**src/rtl/serial_adder_pkg.sv**
```systemverilog
// rtl/serial_adder_pkg.sv - shared width default and FSM encoding for serial_adder
package serial_adder_pkg;

  localparam int DEFAULT_WIDTH = 8;

  typedef enum logic [1:0] {
    IDLE = 2'd0,
    ADD  = 2'd1,
    DONE = 2'd2
  } state_t;

endpackage

```
**src/rtl/full_adder.sv**
```systemverilog
// rtl/full_adder.sv - single-bit full adder
module full_adder (
  input  logic x,
  input  logic y,
  input  logic cin,
  output logic s,
  output logic cout
);

  assign s    = x ^ y ^ cin;
  assign cout = (x & y) | (cin & (x ^ y));

endmodule

```
**src/rtl/serial_adder.sv**
```systemverilog
// rtl/serial_adder.sv - bit-serial adder, one operand bit per clock, LSB first
module serial_adder
  import serial_adder_pkg::*;
#(
  parameter int WIDTH = DEFAULT_WIDTH
) (
  input  logic             clk,
  input  logic             rst,
  input  logic             start,
  input  logic [WIDTH-1:0] a,
  input  logic [WIDTH-1:0] b,
  input  logic             cin,
  output logic [WIDTH-1:0] sum,
  output logic             cout,
  output logic             busy,
  output logic             done
);

  localparam int             CNT_W = $clog2(WIDTH);
  localparam logic [CNT_W-1:0] LAST  = CNT_W'(WIDTH - 1);
  localparam logic [CNT_W-1:0] ONE   = CNT_W'(1);

  state_t           state;
  state_t           state_nxt;
  logic [WIDTH-1:0] a_sr;
  logic [WIDTH-1:0] b_sr;
  logic [WIDTH-1:0] work;
  logic             carry;
  logic [CNT_W-1:0] cnt;
  logic             fa_s;
  logic             fa_c;
  logic             last_bit;

  full_adder u_fa (
    .x    (a_sr[0]),
    .y    (b_sr[0]),
    .cin  (carry),
    .s    (fa_s),
    .cout (fa_c)
  );

  assign last_bit = (cnt == LAST);

  // FSM state register
  always_ff @(posedge clk or posedge rst) begin
    if (rst) begin
      state <= IDLE;
    end else begin
      state <= state_nxt;
    end
  end

  // Next-state logic and status outputs decoded from the current state
  always_comb begin
    state_nxt = state;
    busy      = 1'b0;
    done      = 1'b0;
    case (state)
      IDLE: begin
        if (start) state_nxt = ADD;
      end
      ADD: begin
        busy = 1'b1;
        if (last_bit) state_nxt = DONE;
      end
      DONE: begin
        done      = 1'b1;
        state_nxt = IDLE;
      end
      default: state_nxt = IDLE;
    endcase
  end

  // Operand capture, per-bit shift/accumulate, and result publication on the final bit
  always_ff @(posedge clk or posedge rst) begin
    if (rst) begin
      a_sr  <= '0;
      b_sr  <= '0;
      work  <= '0;
      carry <= 1'b0;
      cnt   <= '0;
      sum   <= '0;
      cout  <= 1'b0;
    end else begin
      case (state)
        IDLE: begin
          if (start) begin
            a_sr  <= a;
            b_sr  <= b;
            carry <= cin;
            work  <= '0;
            cnt   <= '0;
          end
        end
        ADD: begin
          a_sr  <= {1'b0, a_sr[WIDTH-1:1]};
          b_sr  <= {1'b0, b_sr[WIDTH-1:1]};
          carry <= fa_c;
          work  <= {fa_s, work[WIDTH-1:1]};
          if (last_bit) begin
            // Result registers only move here, so no partial sum is ever visible
            sum  <= {fa_s, work[WIDTH-1:1]};
            cout <= fa_c;
            cnt  <= '0;
          end else begin
            cnt <= cnt + ONE;
          end
        end
        DONE: begin
          cnt <= '0;
        end
        default: begin
          cnt <= '0;
        end
      endcase
    end
  end

endmodule

```
**config.mk**
```make
export PLATFORM = asap7
export DESIGN_NAME = serial_adder
export DESIGN_NICKNAME = d
export VERILOG_FILES = /design/src/rtl/serial_adder_pkg.sv /design/src/rtl/full_adder.sv /design/src/rtl/serial_adder.sv
export SDC_FILE = /design/constraint.sdc
export NUM_CORES = 1
export LEC_CHECK = 0
export ABC_AREA = 1
export ABC_CLOCK_PERIOD_IN_PS = 440
export BUFFER_PORTS_ARGS = -buffer_cell BUFx2_ASAP7_75t_R
export CORE_MARGIN = 1
export CORE_UTILIZATION = 40
export CORNER = TC
export CTS_BUF_LIST = BUFx16f_ASAP7_75t_R
export CTS_CLUSTER_SIZE = 25
export DETAILED_ROUTE_END_ITERATION = 10
export PLACE_DENSITY = 0.66
export SLEW_MARGIN = 20
export SYNTH_ARGS = -nofsm -noshare
export SYNTH_HDL_FRONTEND = slang
export SYNTH_SLANG_ARGS = --single-unit
export TNS_END_PERCENT = 50
```
**constraint.sdc**
```tcl
# times in ps, capacitances in fF
create_clock -name clk -period 440 [get_ports clk]
set_clock_uncertainty 5 [all_clocks]
set_input_delay 0 -clock clk [delete_from_list [all_inputs] [get_ports clk]]
set_output_delay 0 -clock clk [all_outputs]
set_load 1 [all_outputs]
```
==> impl_metrics.env, run 1 <==
export IMPL_track_usage_pct=5.37
export IMPL_min_path_cells=6
export IMPL_relSlewSlack_pct=60.7
export IMPL_comb_power_share_pct=47.0
export IMPL_tightest_slew_ps=126
export IMPL_drt_iter0_drc=28
export IMPL_synthSimpleGateAreaFrac_pct=15.9
export IMPL_end_kind="flop"
export IMPL_synthesis_area_um2=32.7
export IMPL_io_pins=31
export IMPL_power_density_nw_per_um2=15100
export IMPL_m2Wirelength_um=192
export IMPL_seqPwrFrac_pct=33.1
export IMPL_vias_per_cell=5.27
export IMPL_cts_sinks=38
export IMPL_dr_max_layer_used="M5"
export IMPL_grt_max_degree=39
export IMPL_clock_tree_htree_level_count=2
export IMPL_synth_xor_area_share_pct=0.491
export IMPL_m3_length_um=234
export IMPL_core_area_um2=79.9
export IMPL_synth_comb_area_leader="compound AO/OA/AOI/OAI gates"
export IMPL_post_route_period_util_pct=71.6
export IMPL_power_switching_fraction_pct=42.2
export IMPL_drtPass1Iterations=2
export IMPL_p_total_uw=610
export IMPL_gp_congestion=0.535
export IMPL_die_w_um=11.0
export IMPL_power_internal_uw=352
export IMPL_post_dp_cell_area_um2=37.1
export IMPL_rows=33
export IMPL_insertion_delay_ps=39
export IMPL_detail_route_antenna_nets=0
export IMPL_p_leak_nw=25.5
export IMPL_root_buffer="BUFx16f"
export IMPL_vias=2018
export IMPL_synth_seq_area_share_pct=44.1
export IMPL_vdd_drop_max_mv=4.60
export IMPL_numCtsBuffers=5
export IMPL_status="finished clean"
export IMPL_synthCells=231
export IMPL_finalWirelength_um=480
export IMPL_layout_common_cells="INVx1, BUFx2, OAI21x1, DFFASRHQNx1, TIEHIx1"
export IMPL_clock_power_share_pct=19.9
export IMPL_grt_pass1_vias=2034
export IMPL_hp_start="a[6]"
export IMPL_syn_to_final_growth_pct=23.5
export IMPL_cap_violations=0
export IMPL_drc=0
export IMPL_dr_wl_m4_um=36
export IMPL_grt_ovfl_total=0
export IMPL_rr_endpoint="carry"
export IMPL_syn_area_per_cell_um2=0.141
export IMPL_fin_nets=337
export IMPL_clk_path_buf_depth=2
export IMPL_holdPathEnd="a_sr[6]"
export IMPL_arrival_ps=330
export IMPL_finalHoldViolations=0
export IMPL_criticalPathCategory="flop to flop"
export IMPL_dieArea_um2=122
export IMPL_netSwitchingPower_uw=257
export IMPL_io_buffers=30
export IMPL_setup_viol_count_final=0
export IMPL_cts_tree="done"
export IMPL_reg2reg_slack_ps=125
export IMPL_mostFrequentLayoutCell="INVx1"
export IMPL_chipHeight_um=11.0
export IMPL_wl_per_cell_um=1.25
export IMPL_fmax_ghz=3.17
export IMPL_ctsResizeCount=0
export IMPL_start_kind="flop"
export IMPL_start_util_pct=40.9
export IMPL_final_area_um2=40.4
export IMPL_clkTransAtPathRegs_ps=10
export IMPL_num_antenna_cells=0
export IMPL_required_ps=455
export IMPL_yosysWarningCount=1
export IMPL_dp_hpwl_um=356
export IMPL_synth_distinct_cells=22
export IMPL_finalSetupTns_ps=0
export IMPL_r2r_cells=5
export IMPL_crit_fanout=16
export IMPL_r2r_start="state[1]"
export IMPL_drive_gt1_share_pct=22.1
export IMPL_final_max_slew_viol_count=0
export IMPL_period_needed_ps=315
export IMPL_grt_first_pass_wirelength_um=862
export IMPL_synthAdderAreaFrac_pct=0.625
export IMPL_hp_class="input port to flop"
export IMPL_synth_compound_area_share_pct=24.9
export IMPL_rsz0062_at_grt="no"
export IMPL_ys_ff_latch=38
==> worst max-delay path by stage <==
stage,startpoint,end,slack (ps),depth (start not counted)
final,state[1],carry,125,5
after global routing,state[1],b_sr[1],112,5
after CTS,state[1],carry,125,5
after detailed placement,state[1],b_sr[0],121,5
after global placement,state[1],b_sr[1],127,5
after floorplan,state[0],b_sr[7],222,6
==> sequential cells by signal, summed over array words and instances, names as in the netlist <==
register and count:
b_sr 8, state 2, a_sr 8, cout 1
cnt 3, sum 8, carry 1, work 7
==> what timing repair did <==
| action | in CTS | in global routing |
|---|---|---|
| endpoints found under the setup margin | 0 | 0 |
| hold endpoints to repair | 58 | 0 |
| hold buffers | 21 | 0 |
| setup buffers | 0 | 0 |
==> metrics by stage <==
step,setup WS (ps),hold WS [ps],utilization (%),instances
5_1_grt,112,7.43,50.5,383
6_report,125,5.61,50.5,383
3_3_place_gp,127,22.4,46.4,354
2_1_floorplan,222,3.89,-,268
3_5_place_dp,121,22.6,46.4,354
4_1_cts,125,5.54,50.5,383
==> Yosys cell counts, drive strengths merged <==
cell type,count,area (um2)
TIEHI,1,0.0437
NAND2,19,1.72
OAI22,8,1.17
NAND3,9,1.44
NOR3,1,0.292
FA,1,0.204
INV,58,2.67
DFFASRHQN,38,14.4
NOR2,20,1.75
AOI21,16,1.87
BUF,15,1.84
OAI21,43,5.02
XNOR2,1,0.160
OA21,1,0.102
==> worst max-delay path, stage by stage (launching register included) <==
cell and delay [ps]:
DFFASRHQNx1 81, INVx3 41, AOI21x1 72, BUFx3 57, NOR2x1 21, AOI21x1 15
==> power by group through the flow <==
| stage | clock [mW] | sequential [mW] | combinational, mW |
|---|---|---|---|
| 6_report | 0.121 | 0.202 | 0.287 |
| 5_1_grt | 0.125 | 0.204 | 0.305 |
| 4_1_cts | 0.122 | 0.202 | 0.290 |
| 3_5_place_dp | 0 | 0.204 | 0.287 |
| 3_3_place_gp | 0 | 0.203 | 0.283 |
| 2_1_floorplan | 0 | 0.193 | 0.285 |
==> metal layers <==
| layer | up-vias | track usage [%] |
|---|---|---|
| M7 | - | 0 |
| M6 | 0 | 0 |
| M5 | 0 | 1.77 |
| M4 | 21 | 1.94 |
| M3 | 78 | 10.9 |
| M2 | 1086 | 11.6 |
| M1 | 833 | - |
==> area by class of cell <==
cell class              count  area, um2
clock buffers               5       1.60
repair buffers             56       4.21
clock inverters             3      0.160
multi-input cells         119       13.7
flip-flops and latches     38       14.4
tie cells                  38       1.66
inverters                  58       2.67
well taps                  66       1.92
fillers                   415       39.5
==> kinds of logic (layout without fill, tap and decap cells) <==
logic type	Yosys count	count (layout)
buffers and inverters	73	122
AO/OA/AOI/OAI	68	68
AND/OR/NAND/NOR	49	49
flip-flops	38	38
adder cells (fa/ha/maj)	1	1
other	1	38
XOR/XNOR	1	1
Power figures use the tool's default switching activity.
==> run 2, diff against run 1 <==
Settings changed: ABC_CLOCK_PERIOD_IN_PS 440 to 270, PLACE_DENSITY 0.66 to 0.68.
Clock period 440 ps to 270 ps, I/O delays scaled along.
==> run 2 against run 1 <==
- setup slack worse by 86 ps
- global-route usage hardly changed
- wire length is 0.42% lower
- sequential cell count stayed put
- via count is 3.3% higher
==> impl_metrics.env, run 2 (synthesized netlist as in run 1, its figures left out) <==
export IMPL_relSlewSlack_pct=64.9
export IMPL_gp_congestion=0.510
export IMPL_track_usage_pct=5.41
export IMPL_fin_util_pct=51.3
export IMPL_place_ws_ps=37.3
export IMPL_drtPass1Iterations=2
export IMPL_drt_iter0_drc=15
export IMPL_tightest_slew_ps=112
export IMPL_clk_path_buf_depth=2
export IMPL_fin_ws_ps=39.1
export IMPL_multi_input_area_um2=13.7
export IMPL_hold_slack_ps=4.69
export IMPL_m2Wirelength_um=179
export IMPL_clkTransAtPathRegs_ps=10
export IMPL_rsz0062_at_grt="no"
export IMPL_grt_first_pass_wirelength_um=863
export IMPL_crit_path_cell_trace="INVx3, AOI21x1, BUFx3, NOR2x1, AOI21x1"
export IMPL_hp_class="input port to flop"
export IMPL_required_ps=283
export IMPL_start_kind="flop"
export IMPL_vias=2084
export IMPL_num_antenna_cells=0
export IMPL_fmax_ghz=4.33
export IMPL_period_needed_ps=231
export IMPL_finalWirelength_um=478
export IMPL_insertion_delay_ps=40
export IMPL_dieArea_um2=122
export IMPL_core_area_um2=79.9
export IMPL_io_pins=31
export IMPL_criticalPathCategory="flop to flop"
export IMPL_critical_path_top_delay_family="flip-flops"
export IMPL_p_total_mw=1.01
export IMPL_arrival_ps=244
export IMPL_fin_nets=343
export IMPL_crit_path_top_delay_cell="DFFASRHQNx1"
export IMPL_rows=33
export IMPL_cp_common_cell="AOI21x1"
export IMPL_reg_largest_list="a_sr: 8 flops, b_sr: 8 flops, sum: 8 flops"
export IMPL_final_max_slew_viol_count=0
export IMPL_die_w_um=11.0
export IMPL_post_dp_cell_area_um2=37.6
export IMPL_grt_pass1_vias=2034
export IMPL_detail_route_antenna_nets=0
export IMPL_drc=0
export IMPL_cts_setup_buffers=0
export IMPL_dr_max_layer_used="M5"
export IMPL_m3_length_um=245
export IMPL_vdd_drop_max_mv=5.74
export IMPL_path_buf_inv=2
export IMPL_chipHeight_um=11.0
export IMPL_stdcell_count=389
export IMPL_dr_wl_m4_um=35
export IMPL_power_density_nw_per_um2=24700
export IMPL_setup_viol_count_final=0
export IMPL_layout_common_cells="INVx1, BUFx2, OAI21x1, DFFASRHQNx1, TIEHIx1"
export IMPL_start_util_pct=40.9
export IMPL_grt_ovfl_total=0
export IMPL_final_area_um2=40.9
export IMPL_slowest_delay_ps=81
export IMPL_status="finished clean"
export IMPL_ctsResizeCount=0
export IMPL_p_leak_nw=26.4
export IMPL_finalSetupTns_ps=0
export IMPL_clock_tree_htree_level_count=2
export IMPL_dp_hpwl_um=349
export IMPL_seqCellArea_um2=14.4
export IMPL_wl_per_cell_um=1.23
export IMPL_numCtsBuffers=5
export IMPL_grt_max_degree=39
export IMPL_cts_sinks=38
export IMPL_drive_gt1_share_pct=23.8
export IMPL_finalHoldViolations=0
export IMPL_io_buffers=30
export IMPL_cap_violations=0
export IMPL_end_kind="flop"
export IMPL_post_route_period_util_pct=85.5
export IMPL_root_buffer="BUFx16f"
export IMPL_mostFrequentLayoutCell="INVx1"
export IMPL_nFillCells=414
export IMPL_dp_cells=360
export IMPL_cts_tree="done"
export IMPL_syn_to_final_growth_pct=25.3
export IMPL_crit_fanout=17
export IMPL_vias_per_cell=5.36
-- run 2: cell count changes in the layout (fill, tap and decap cells not counted), sizes merged --
| cell | delta |
|---|---|
| BUF | +6 |
-- run 2: power by group --
group	internal, mW	switching [mW]	total [mW]
sequential	0.278	0.0423	0.321
combinational	0.180	0.312	0.491
clock	0.130	0.0671	0.197
-- run 2: path summary, 6_finish.rpt --
path	slack [ps]	cells past startpoint	endpoint	start
max	39	5	b_sr[1]	state[1]
min	5	6	a_sr[6]	a[6]
max reg2reg	39	5	b_sr[1]	state[1]
min reg2reg	51	1	work[1]	work[1]
max in group asynchronous	220	4	carry	rst
min in group asynchronous	12	4	b_sr[2]	rst
-- run 2: cell type report --
| type | instances | share of cell area (%) |
|---|---|---|
| sequential | 38 | 35.2 |
| multi-input combinational | 119 | 33.5 |
| timing repair buffer | 62 | 11.7 |
| inverter | 58 | 6.52 |
| tap | 66 | 4.70 |
| tie | 38 | 4.06 |
| clock buffer | 5 | 3.92 |
| clock inverter | 3 | 0.392 |
-- run 2: what timing repair did --
item,in CTS,in global routing
hold buffers,21,0
endpoints found under the hold margin,58,0
endpoints found under the setup margin,0,0
-- run 2: metal layers --
metal	up-vias	track usage [%]
M1	845	-
M2	1142	11.2
M3	77	10.9
M4	20	2.10
M5	0	2.25
M6	0	0
M7	-	0
-- run 2: worst reg2reg max path: cells and delay by family (launching register included) --
family / cells / stage delay (ps)
AO/OA/AOI/OAI: 2 / 34
buffers and inverters: 2 / 62
flip-flops: 1 / 81
AND/OR/NAND/NOR: 1 / 27
==> run 3, diff against run 2 <==
Settings changed: GPL_TIMING_DRIVEN from default to 0.
==> run 3 against run 2 <==
- combinational power increased by 8.4%
- worst hold slack got worse by 4.0 ps
- sequential cell count did not move
- count of clock-buffer cells in the layout unchanged
- core utilization rose by 1.2 points
- sequential power is 2% lower
- clock power is essentially flat
- die area unchanged
- global-route usage rose by 0.27 points
- via count up 1.4%
- largest cell class unchanged
==> impl_metrics.env, run 3 (synthesized netlist as in run 1, its figures left out) <==
export IMPL_status="finished clean"
export IMPL_required_ps=265
export IMPL_grt_pass1_vias=2093
export IMPL_detail_route_antenna_nets=0
export IMPL_io_buffers=30
export IMPL_die_w_um=11.0
export IMPL_dieArea_um2=122
export IMPL_tightest_slew_ps=108
export IMPL_period_needed_ps=243
export IMPL_clock_tree_htree_level_count=2
export IMPL_hp_class="input port to flop"
export IMPL_crit_path_top_delay_cell="DFFASRHQNx1"
export IMPL_crit_fanout=10
export IMPL_syn_to_final_growth_pct=28.2
export IMPL_grt_first_pass_wirelength_um=905
export IMPL_final_max_slew_viol_count=0
export IMPL_io_pins=31
export IMPL_crit_start="state[0]"
export IMPL_min_path_cells=4
export IMPL_finalSetupTns_ps=0
export IMPL_drt_iter0_drc=44
export IMPL_cap_violations=0
export IMPL_wl_per_cell_um=1.27
export IMPL_holdPathEnd="b_sr[7]"
export IMPL_numCtsBuffers=5
export IMPL_num_antenna_cells=0
export IMPL_fin_nets=348
export IMPL_drtPass1Iterations=3
export IMPL_hp_start="b[7]"
export IMPL_p_total_mw=1.05
export IMPL_arrival_ps=238
export IMPL_vias=2113
export IMPL_drive_gt1_share_pct=25.6
export IMPL_slowest_delay_ps=64
export IMPL_clk_path_buf_depth=2
export IMPL_stdcell_count=394
export IMPL_track_usage_pct=5.67
export IMPL_path_buf_inv=5
export IMPL_start_kind="flop"
export IMPL_critical_path_top_delay_family="buffers and inverters"
export IMPL_cts_tree="done"
export IMPL_vdd_drop_max_mv=6.95
export IMPL_crit_path_cell_trace="BUFx12f, INVx4, NAND2x2, INVx4, BUFx12f, BUFx2"
export IMPL_rr_endpoint="b_sr[7]"
export IMPL_finalHoldViolations=0
export IMPL_r2r_start="state[0]"
export IMPL_rsz0062_at_grt="no"
export IMPL_end_kind="output pin"
export IMPL_setup_viol_count_final=0
export IMPL_mostFrequentLayoutCell="BUFx2"
export IMPL_insertion_delay_ps=40
export IMPL_r2r_cells=6
export IMPL_layout_common_cells="BUFx2, INVx1, OAI21x1, DFFASRHQNx1, TIEHIx1"
export IMPL_core_area_um2=79.9
export IMPL_start_util_pct=40.9
export IMPL_reg_largest_list="a_sr: 8 flops, b_sr: 8 flops, sum: 8 flops"
export IMPL_reg2reg_slack_ps=39
export IMPL_cts_sinks=38
export IMPL_clkTransAtPathRegs_ps=11
export IMPL_power_density_nw_per_um2=25000
export IMPL_dp_hpwl_um=372
export IMPL_fmax_ghz=4.11
export IMPL_criticalPathCategory="flop to output pin"
export IMPL_finalWirelength_um=501
export IMPL_dp_cells=365
export IMPL_rows=33
export IMPL_grt_max_degree=26
export IMPL_grt_ovfl_total=0
export IMPL_ctsResizeCount=0
export IMPL_post_route_period_util_pct=90.2
export IMPL_gp_congestion=0.523
export IMPL_root_buffer="BUFx16f"
export IMPL_p_leak_nw=28.1
export IMPL_vias_per_cell=5.36
export IMPL_chipHeight_um=11.0
export IMPL_relSlewSlack_pct=66.3
export IMPL_drc=0
==> run 3: cell count changes in the layout (fill, tap and decap cells not counted), moves of 2 or more <==
cell,change
BUFx3,-6
BUFx2,+4
BUFx4f,+4
BUFx12f,+2
INVx1,-2
==> run 3: worst register-to-register path: stages (launching register included) <==
cell         delay (ps)
DFFASRHQNx1          64
BUFx12f              26
INVx4                10
NAND2x2              34
BUFx4f               42
NAND2x1              16
OAI21x1              14
==> run 3: stage by stage <==
stage	cell area (um2)	worst slack [ps]	util, %	hold WS, ps
after global routing	41.9	17.4	52.4	1.40
after CTS	41.9	26.0	52.4	0.401
final	41.9	26.6	52.4	0.722
after detailed placement	38.6	34.5	48.3	23.5
after floorplan	34.3	52.2	-	3.89
after global placement	38.4	36.6	48.1	23.1
==> run 3: worst max-delay path by stage <==
stage | end | slack (ps) | cells after the start
2_1_floorplan | b_sr[7] | 52 | 6
3_3_place_gp | b_sr[7] | 37 | 6
3_5_place_dp | b_sr[7] | 34 | 6
4_1_cts | busy | 26 | 6
5_1_grt | busy | 17 | 6
6_report | busy | 27 | 6
==> run 3: power by group <==
part / switching (mW) / total [mW] / internal, mW
clock: 0.0695 / 0.200 / 0.131
combinational: 0.328 / 0.532 / 0.203
sequential: 0.0365 / 0.315 / 0.278
total: 0.434 / 1.05 / 0.613
==> run 3: final cells by class <==
cell class | count | area (um2)
Fill cell | 421 | 38.0
Sequential cell | 38 | 14.4
Multi-Input combinational cell | 119 | 13.7
Timing Repair Buffer | 52 | 3.86
Inverter | 58 | 2.68
Tap cell | 66 | 1.92
Buffer | 15 | 1.84
Tie cell | 38 | 1.66
Clock buffer | 5 | 1.60
Clock inverter | 3 | 0.190
==> run 3: layer usage <==
metal	wire, um	global-route usage [%]	vias up
M6	0	0	0
M4	37	2.20	23
M3	245	11.2	76
M7	0	0	-
M2	198	12.4	1159
M5	20	2.01	0
M1	-	-	855
==> run 3: timing repair <==
| item | CTS | global route |
|---|---|---|
| hold endpoints to repair | 43 | 0 |
| hold buffers | 21 | 0 |
| endpoints found under the setup margin | 0 | 0 |
| setup buffers | 0 | 0 |
